File: src/rtl/pid_steering_controller.sv
// pid_steering_controller
//   Turns each frame's signed lateral error into a saturated steering
//   correction using a sequential PID computation (one FSM state per step),
//   and mixes that correction into left/right wheel speed commands.
//
// Ports
//   clk          system clock
//   reset        asynchronous, active-high reset
//   enable       run; low stops the controller and clears all state
//   error        signed lateral error (positive = path left of centre)
//   error_ready  error valid; a rising edge starts one computation
//   kp, ki, kd   unsigned gains, FRAC_BITS fractional bits
//   busy         FSM not in IDLE
//   control      signed saturated correction (held between samples)
//   left_speed   left wheel command, 0..SPEED_MAX (held between samples)
//   right_speed  right wheel command, 0..SPEED_MAX (held between samples)
//   out_valid    one-cycle strobe, new outputs
//
// Build option
//   PID_ANTIWINDUP_EN  conditional integration: the integrator is frozen
//                      while the previous control was saturated and the new
//                      error would push further in the same direction.
//
// state  | meaning
// -------+----------------------------------------------
// IDLE   | waiting for a rising edge of error_ready
// PTERM  | p = kp * e
// ITERM  | integral update (clamped), i = ki * integral
// DTERM  | d = kd * (e - prev_error), history update
// SUM    | scale, saturate control, record saturation
// MIX    | publish control and wheel speeds together
// DONE   | out_valid strobe
module pid_steering_controller #(
  parameter int FRAC_BITS  = 4,
  parameter int INT_LIMIT  = 8192,
  parameter int OUT_LIMIT  = 300,
  parameter int BASE_SPEED = 500,
  parameter int SPEED_MAX  = 1000
) (
  input  logic        clk,
  input  logic        reset,
  input  logic        enable,
  input  logic [31:0] error,
  input  logic        error_ready,
  input  logic [7:0]  kp,
  input  logic [7:0]  ki,
  input  logic [7:0]  kd,
  output logic        busy,
  output logic [15:0] control,
  output logic [10:0] left_speed,
  output logic [10:0] right_speed,
  output logic        out_valid
);

  typedef enum logic [2:0] {
    S_IDLE, S_PTERM, S_ITERM, S_DTERM, S_SUM, S_MIX, S_DONE
  } state_t;

  localparam logic signed [31:0] INT_HI  = 32'(INT_LIMIT);
  localparam logic signed [31:0] INT_LO  = -INT_HI;
  localparam logic signed [47:0] OUT_HI  = 48'(OUT_LIMIT);
  localparam logic signed [47:0] OUT_LO  = -OUT_HI;
  localparam logic signed [17:0] BASE_S  = 18'(BASE_SPEED);
  localparam logic signed [17:0] MAX_S   = 18'(SPEED_MAX);

  state_t state, state_nxt;

  logic                 ready_q;
  logic                 trigger;
  logic signed [15:0]   e_q;
  logic signed [15:0]   prev_error;
  logic [7:0]           kp_q, ki_q, kd_q;
  logic signed [31:0]   integral;
  logic                 first_sample;
  logic signed [47:0]   p_q, i_q, d_q;
  logic signed [15:0]   ctrl_q;
  logic                 sat_q;

  logic signed [31:0]   err_s;
  logic signed [15:0]   err_sat;
  logic signed [31:0]   int_sum, int_clamped, int_nxt;
  logic                 hold_int;
  logic signed [47:0]   p_calc, i_calc, d_calc;
  logic signed [16:0]   de;
  logic signed [47:0]   sum_all, sum_sh;
  logic signed [15:0]   ctrl_calc;
  logic                 sat_calc;
  logic signed [17:0]   ctrl_ext, left_raw, right_raw;

  function automatic logic [10:0] clamp_speed(input logic signed [17:0] v);
    if (v < 18'sd0)
      return 11'd0;
    else if (v > MAX_S)
      return MAX_S[10:0];
    else
      return v[10:0];
  endfunction

  // ready_q keeps tracking the input even while busy, so a level held high
  // across the whole computation never looks like a fresh edge.
  assign trigger = enable && (state == S_IDLE) && error_ready && !ready_q;

  always_comb begin
    err_s = $signed(error);
    if (err_s > 32'sd32767)
      err_sat = 16'sd32767;
    else if (err_s < -32'sd32767)
      err_sat = -16'sd32767;
    else
      err_sat = err_s[15:0];
  end

  always_comb begin
    int_sum = integral + $signed({{16{e_q[15]}}, e_q});
    if (int_sum > INT_HI)
      int_clamped = INT_HI;
    else if (int_sum < INT_LO)
      int_clamped = INT_LO;
    else
      int_clamped = int_sum;
`ifdef PID_ANTIWINDUP_EN
    // control still holds the previous sample's value during ITERM
    hold_int = sat_q && (e_q != '0) && (e_q[15] == control[15]);
`else
    hold_int = 1'b0;
`endif
    int_nxt = hold_int ? integral : int_clamped;
  end

  always_comb begin
    p_calc = $signed({40'b0, kp_q}) * $signed({{32{e_q[15]}}, e_q});
    i_calc = $signed({40'b0, ki_q}) * $signed({{16{int_nxt[31]}}, int_nxt});
    de     = $signed({e_q[15], e_q}) - $signed({prev_error[15], prev_error});
    d_calc = first_sample ? '0 : $signed({40'b0, kd_q}) * $signed({{31{de[16]}}, de});
  end

  always_comb begin
    sum_all = p_q + i_q + d_q;
    sum_sh  = sum_all >>> FRAC_BITS;
    if (sum_sh > OUT_HI) begin
      ctrl_calc = OUT_HI[15:0];
      sat_calc  = 1'b1;
    end else if (sum_sh < OUT_LO) begin
      ctrl_calc = OUT_LO[15:0];
      sat_calc  = 1'b1;
    end else begin
      ctrl_calc = sum_sh[15:0];
      sat_calc  = 1'b0;
    end
    ctrl_ext  = {{2{ctrl_q[15]}}, ctrl_q};
    left_raw  = BASE_S - ctrl_ext;
    right_raw = BASE_S + ctrl_ext;
  end

  always_ff @(posedge clk or posedge reset) begin
    if (reset)
      state <= S_IDLE;
    else
      state <= state_nxt;
  end

  always_comb begin
    state_nxt = state;
    busy      = (state != S_IDLE);
    out_valid = 1'b0;
    if (!enable) begin
      state_nxt = S_IDLE;
    end else begin
      case (state)
        S_IDLE:  if (trigger) state_nxt = S_PTERM;
        S_PTERM: state_nxt = S_ITERM;
        S_ITERM: state_nxt = S_DTERM;
        S_DTERM: state_nxt = S_SUM;
        S_SUM:   state_nxt = S_MIX;
        S_MIX:   state_nxt = S_DONE;
        S_DONE: begin
          state_nxt = S_IDLE;
          out_valid = 1'b1;
        end
        default: state_nxt = S_IDLE;
      endcase
    end
  end

  always_ff @(posedge clk or posedge reset) begin
    if (reset) begin
      ready_q      <= 1'b0;
      e_q          <= '0;
      prev_error   <= '0;
      kp_q         <= '0;
      ki_q         <= '0;
      kd_q         <= '0;
      integral     <= '0;
      first_sample <= 1'b1;
      p_q          <= '0;
      i_q          <= '0;
      d_q          <= '0;
      ctrl_q       <= '0;
      sat_q        <= 1'b0;
      control      <= '0;
      left_speed   <= '0;
      right_speed  <= '0;
    end else begin
      ready_q <= error_ready;
      if (!enable) begin
        integral     <= '0;
        prev_error   <= '0;
        first_sample <= 1'b1;
        sat_q        <= 1'b0;
        control      <= '0;
        left_speed   <= '0;
        right_speed  <= '0;
      end else begin
        case (state)
          S_IDLE: begin
            if (trigger) begin
              e_q  <= err_sat;
              kp_q <= kp;
              ki_q <= ki;
              kd_q <= kd;
            end
          end
          S_PTERM: p_q <= p_calc;
          S_ITERM: begin
            integral <= int_nxt;
            i_q      <= i_calc;
          end
          S_DTERM: begin
            d_q          <= d_calc;
            prev_error   <= e_q;
            first_sample <= 1'b0;
          end
          S_SUM: begin
            ctrl_q <= ctrl_calc;
            sat_q  <= sat_calc;
          end
          S_MIX: begin
            control     <= ctrl_q;
            left_speed  <= clamp_speed(left_raw);
            right_speed <= clamp_speed(right_raw);
          end
          default: ;
        endcase
      end
    end
  end

endmodule

File: config.mk
export PLATFORM = ihp-sg13g2
export DESIGN_NAME = pid_steering_controller
export DESIGN_NICKNAME = d
export VERILOG_FILES = /design/src/rtl/pid_steering_controller.sv
export SDC_FILE = /design/constraint.sdc
export NUM_CORES = 2
export LEC_CHECK = 0
export ABC_AREA = 0
export BUFFER_PORTS_ARGS = -buffer_cell sg13g2_buf_2
export CORE_UTILIZATION = 55
export DETAILED_ROUTE_END_ITERATION = 6
export PLACE_DENSITY = 0.82
export SYNTH_ARGS = -nofsm -noshare
export SYNTH_HDL_FRONTEND = slang
export SYNTH_SLANG_ARGS = --single-unit
export TNS_END_PERCENT = 100
File: constraint.sdc
create_clock -name clk -period 5 [get_ports clk]
set_input_delay 1.5 -clock clk [delete_from_list [all_inputs] [get_ports clk]]
set_output_delay 1.5 -clock clk [all_outputs]
set_load 0.005 [all_outputs]
## Yosys cells after proc, flatten, opt, wreduce, memory -nomap -nowiden

Cells that the tools add are included.

- Register bits after elaboration: 291
- Input bits: 60
- Word-level logic and storage cells: 84
- Output and inout bits: 40

- Mux-type cells: 28
- Equality and inequality tests: 10
- $mul: 3
- Magnitude comparators: 10
- Reductions and logical operators: 11
- Add/subtract/negate cells: 6

Operator list:

| operator | number |
|---|---|
| $mux 16 | 8 |
| $mux 32 | 4 |
| $add 48x48->48 | 2 |
| $mux 11 | 8 |
| $mux 48 | 1 |
| $gt 44x10->1 const B | 1 |
| $lt 44x10->1 const B | 1 |
| $mul 9x32->41 | 1 |
| $gt 17x11->1 const B | 2 |
| $lt 17x1->1 const B | 2 |
| $add 32x16->32 | 1 |
| $gt 32x15->1 const B | 1 |
| $gt 32x16->1 const B | 1 |
| $lt 32x14->1 const B | 1 |
| $lt 32x16->1 const B | 1 |
| $mul 9x17->26 | 1 |
| $mul 9x16->25 | 1 |
| $pmux 3 s6 | 1 |
| $add 10x16->17 const A | 1 |
| $sub 10x16->17 const A | 1 |
| $sub 16x16->17 | 1 |
| $eq 3x3->1 const B | 3 |
| $reduce_and 2->1 | 4 |
| $eq 3x2->1 const B | 2 |
| other kinds (10) | 18 |

## Depth between registers and ports, before layout

- Depth after elaboration: 7
- Gate-level depth with buffers: 39

## Worst setup path after synthesis

OpenSTA, ideal clock, no wires.

- Kind: reg2reg
- Start: register prev_error[1]
- End: register d_q[23]
- Arrival time: 3931 ps
- Buffers on the path: 11
- Library setup time: 123 ps
- Setup slack: 946 ps
- Cell stages (with the launch flop): 39
- Clock period less this slack: 4054 ps
- Path through: dfrbpq_1 buf_8 nand2b_2 a221oi_1 buf_4 buf_16 or3_1 and4_1 buf_4 and4_1 buf_1 or3_1 buf_1 a21o_1 buf_1 and4_1 buf_1 nor3_1 [... 3 more ...] buf_4 o21ai_1 nand4_1 a21oi_1 nor4_1 o21ai_1 nand4_1 a21oi_2 nand2b_1 nand2b_2 buf_4 a221oi_1 and2_1 buf_8 a21oi_2 o21ai_1 xnor2_1 o21ai_1

- Longest elaborated chain between the ends: 3

Ends and longest elaborated chain:

| element | line | text |
|---|---|---|
| start, declared | 71 | `logic signed [15:0] prev_error;` |
| start signal, assigned | 230 | `prev_error <= e_q;` |
| $sub 16x16->17 | 133 | `de = $signed({e_q[15], e_q}) - $signed({prev_error[15], prev_error});` |
| $mul 9x17->26 | 134 | `d_calc = first_sample ? '0 : $signed({40'b0, kd_q}) * $signed({{31{de[16]}}, de});` |
| $mux 48 | 134 |  |
| end signal, assigned | 229 | `d_q <= d_calc;` |
| end, declared | 75 | `logic signed [47:0] p_q, i_q, d_q;` |

Every way passes these cells.
A chain may end at the register's enable or synchronous reset.

## Final worst setup path

- Start: register e_q[1]
- End: register i_q[20]

- Longest elaborated chain between the ends: 5

Ends and longest elaborated chain:

| element | line | text |
|---|---|---|
| start, declared | 70 | `logic signed [15:0] e_q;` |
| start signal, assigned | 217 | `e_q <= err_sat;` |
| $add 32x16->32 (*) | 114 | `int_sum = integral + $signed({{16{e_q[15]}}, e_q});` |
| $lt 32x14->1 | 117 | `else if (int_sum < INT_LO)` |
| $mux 32 | 117 |  |
| $mux 32 (*) | 115 | `if (int_sum > INT_HI)` |
| $mul 9x32->41 (*) | 132 | `i_calc = $signed({40'b0, ki_q}) * $signed({{16{int_nxt[31]}}, int_nxt});` |
| end signal, assigned | 226 | `i_q <= i_calc;` |
| end, declared | 75 |  |

Every way passes the cells marked *; elsewhere a longest branch is shown, timed or not.

==> metrics <==
outcome complete, but fails checks; failing checks design-rule violations, max-fanout violations; initial core utilization 0.555; Syn Area/Cell 11.1 um^2; first-pass GRT wire length roughly 200000 um; Worst Hold Launch right_speed[4]; GRT Residual Overflow 0; vias in the first global route about 31000; Die Area 129000 um^2; critical path class register to register; Logic pwr share 0.696; Crit Reg-Reg Endpoint i_q[20]; worst r2r path cells 29; CTS H-tree lvls 5; Setup crit start e_q[1]; tap cell count 0; Worst slew margin 0.796; num rows 85; CTS tree done; layout filler cell count 6019; CP max stage delay around 0.27 ns; fin area a little under 60000 um^2; Netlist Area Pre-Place between 50000 and 60000 um^2; ys flop type dfrbpq_1; largest net degree at the start of global routing 17; Hold WC Path Type register to register; fin crit share 0.942; Startpoint Class register; Num CTS Buffers 49; Post-Syn Instances about 5200; Yosys top cell by area dfrbpq_1; worst reg2reg setup slack ~0.29 ns; top cell type's share of synthesized area 0.158; Slew Limit Fails 0; clock share of power 0.128; initial DRC count 2792; Hold Path Sink right_speed[4]; Crit. End Element register; layout cell share with drive strength beyond 1 0.0454; Yosys warnings 1; Metal4 wire len a little under 10000 um; switching share of total power 0.473; total number of vias 34385; Lkg Pwr ~3000 nW; Max Clock Skew slightly below 0.06 ns; DR top layer Metal5; Reg power frac 0.176; most frequent CP cell o21ai_1; worst vdd ir 21.4 mV; Avg WL per Cell around 25 um; DP Worst Slack between 0.1 and 0.15 ns; Final ANT Viol Nets 0; WP data required between 5 and 6 ns; max-fanout violation count 1; clock sink count 186; port bufs between 90 and 100; WL final ~130000 um; CP Max Fanout 7; routed length on Metal2 around 59000 um; Max Cap Viol 0; Hold Path Depth 2; vias per std cell around 6.7; Final Wtd Congestion 0.555; pwr/cell area about 260 nW/um^2; antenna violations before repair 0; count of final hold-check violations 0; Die X around 360 um; clk buf depth 3; final-report setup violation count 0; Synth-to-Final Area Change 2.11%; worst r2r src e_q[1]; net load switching power roughly 0.0074 W; f_max around 0.21 GHz; top cells by count, synth 766 x nand2_1, 600 x o21ai_1, 509 x buf_1, 487 x xnor2_1, 386 x nor2_1; clock root buffer buf_16; Worst Tran Pin Value about 0.5 ns; hpwl dp 104000 um; clk slew on worst S/H paths around 0.020 ns; DRC 3; flops & latches, synth ~190; min Tclk post-route ~4.7 ns; synth top area cells dfrbpq_1 16%, xnor2_1 12%, nand2_1 9.6%; Post-DP Area between 50000 and 60000 um^2; Initial DRT Pass Iterations 7; Yosys cell types 39; Ports 100; PnR worst setup slack between 0.2 and 0.3 ns; All-Layer GR Usage 0.123; n_diodes 0; Metal3 wire len approximately 58000 um; P_int a little over 0.008 W; Die Y approximately 360 um; count leader, synth nand2_1; CP max-delay cell dfrbpq_1; sequential element share of the synthesized area 0.158; worst endpoint data arrival time 4.91 ns; CORE AREA ~100000 um^2; Nets 5214; Clock Latency Late Sink 0.34 ns
[layout by cell type (no fill, tap or decap), types with 22 or more instances in the layout]
master	synthesis	final
nand2_1	766	763
o21ai_1	600	600
xnor2_1	487	487
buf_1	509	414
nor2_1	386	382
a21oi_1	330	328
inv_1	182	188
dfrbpq_1	186	183
xor2_1	178	178
a22oi_1	152	152
and2_1	143	143
nand3_1	136	136
buf_2	102	134
nand2b_1	132	132
nor3_1	131	126
or2_1	119	119
a21o_1	105	105
nor2b_1	80	79
a221oi_1	78	78
nand4_1	74	74
mux2_1	69	69
buf_16	1	49
nor4_1	48	46
and3_1	42	42
or3_1	38	38
nand3b_1	23	23
and4_1	24	22
[flip-flops by register name, summed over array words and instances, names as in the netlist]
signal,flops
integral,15
ready_q,1
i_q,22
left_speed,9
p_q,24
right_speed,10
ctrl_q,10
d_q,25
state,3
prev_error,16
first_sample,1
kd_q,8
control,10
ki_q,8
e_q,16
kp_q,8
[layer usage]
layer   vias to the layer above  global-route usage
Metal1                    17305                   -
Metal2                    15443               0.292
Metal3                     1599               0.205
Metal4                       38             0.00428
Metal5                        -                   0
[repair_timing]
action                     in CTS  in global routing
gates resized for setup         0                 34
setup buffers                   0                 87
hold buffers                    0                  0
setup endpoints to repair       0                 21
[how the worst max path moves through the flow]
stage	slack (ns)	cells past startpoint	endpoint
after global routing	-0.09	33	d_q[22]
after global placement	0.21	31	d_q[23]
final	0.29	29	i_q[20]
after detailed placement	0.11	31	d_q[22]
after floorplan	0.14	1	control[0]
after CTS	0.11	31	d_q[22]
[stage by stage]
stage / hold WS (ns) / power [W] / setup TNS (ns) / util / instances
6_report: 0.279 / 0.0156 / 0 / 0.566 / 5158
5_1_grt: 0.287 / 0.0168 / -0.243 / 0.566 / 5158
4_1_cts: 0.282 / 0.0152 / 0 / 0.558 / 5071
3_5_place_dp: 0.275 / 0.0132 / 0 / 0.536 / 5016
3_3_place_gp: 0.276 / 0.0129 / 0 / 0.536 / 5016
2_1_floorplan: 0.264 / 0.0114 / 0 / - / 5207
[critical path: cells and delay by family, from the launching register on]
| kind | cells | cell delay (ns) |
|---|---|---|
| AO/OA/AOI/OAI | 15 | 2.21 |
| XOR/XNOR | 6 | 0.97 |
| buffers and inverters | 2 | 0.25 |
| flip-flops | 1 | 0.27 |
| multiplexers | 2 | 0.37 |
| AND/OR/NAND/NOR | 4 | 0.50 |
[power by group through the flow]
stage	Clock (W)	Sequential (W)	Combinational, W
detailed placement	0	0.00275	0.0105
CTS	0.00200	0.00274	0.0105
global route	0.00207	0.00278	0.0120
floorplan	0	0.00247	0.00893
global placement	0	0.00274	0.0102
finish	0.00199	0.00275	0.0108
[layout make-up]
cell class                      count  area (um^2)  area share
Tie cell                            2         14.5    0.000247
Sequential cell                   186         9120       0.155
Inverter                          185         1010      0.0172
Timing Repair Buffer              554         4340      0.0738
Clock inverter                      6         32.7    0.000555
Clock buffer                       49         2220      0.0377
Multi-Input combinational cell   4176        42100       0.716
[cell families after synthesis]
group                     share of synthesized area
and+or+nand+nor                               0.321
AOI/OAI and AO/OA                             0.219
buffers and inverters                         0.113
xor gates and xnor gates                      0.167
DFF                                           0.158
muxes                                        0.0217
other                                      0.000126
No activity file was read; power rests on OpenSTA's default activity.
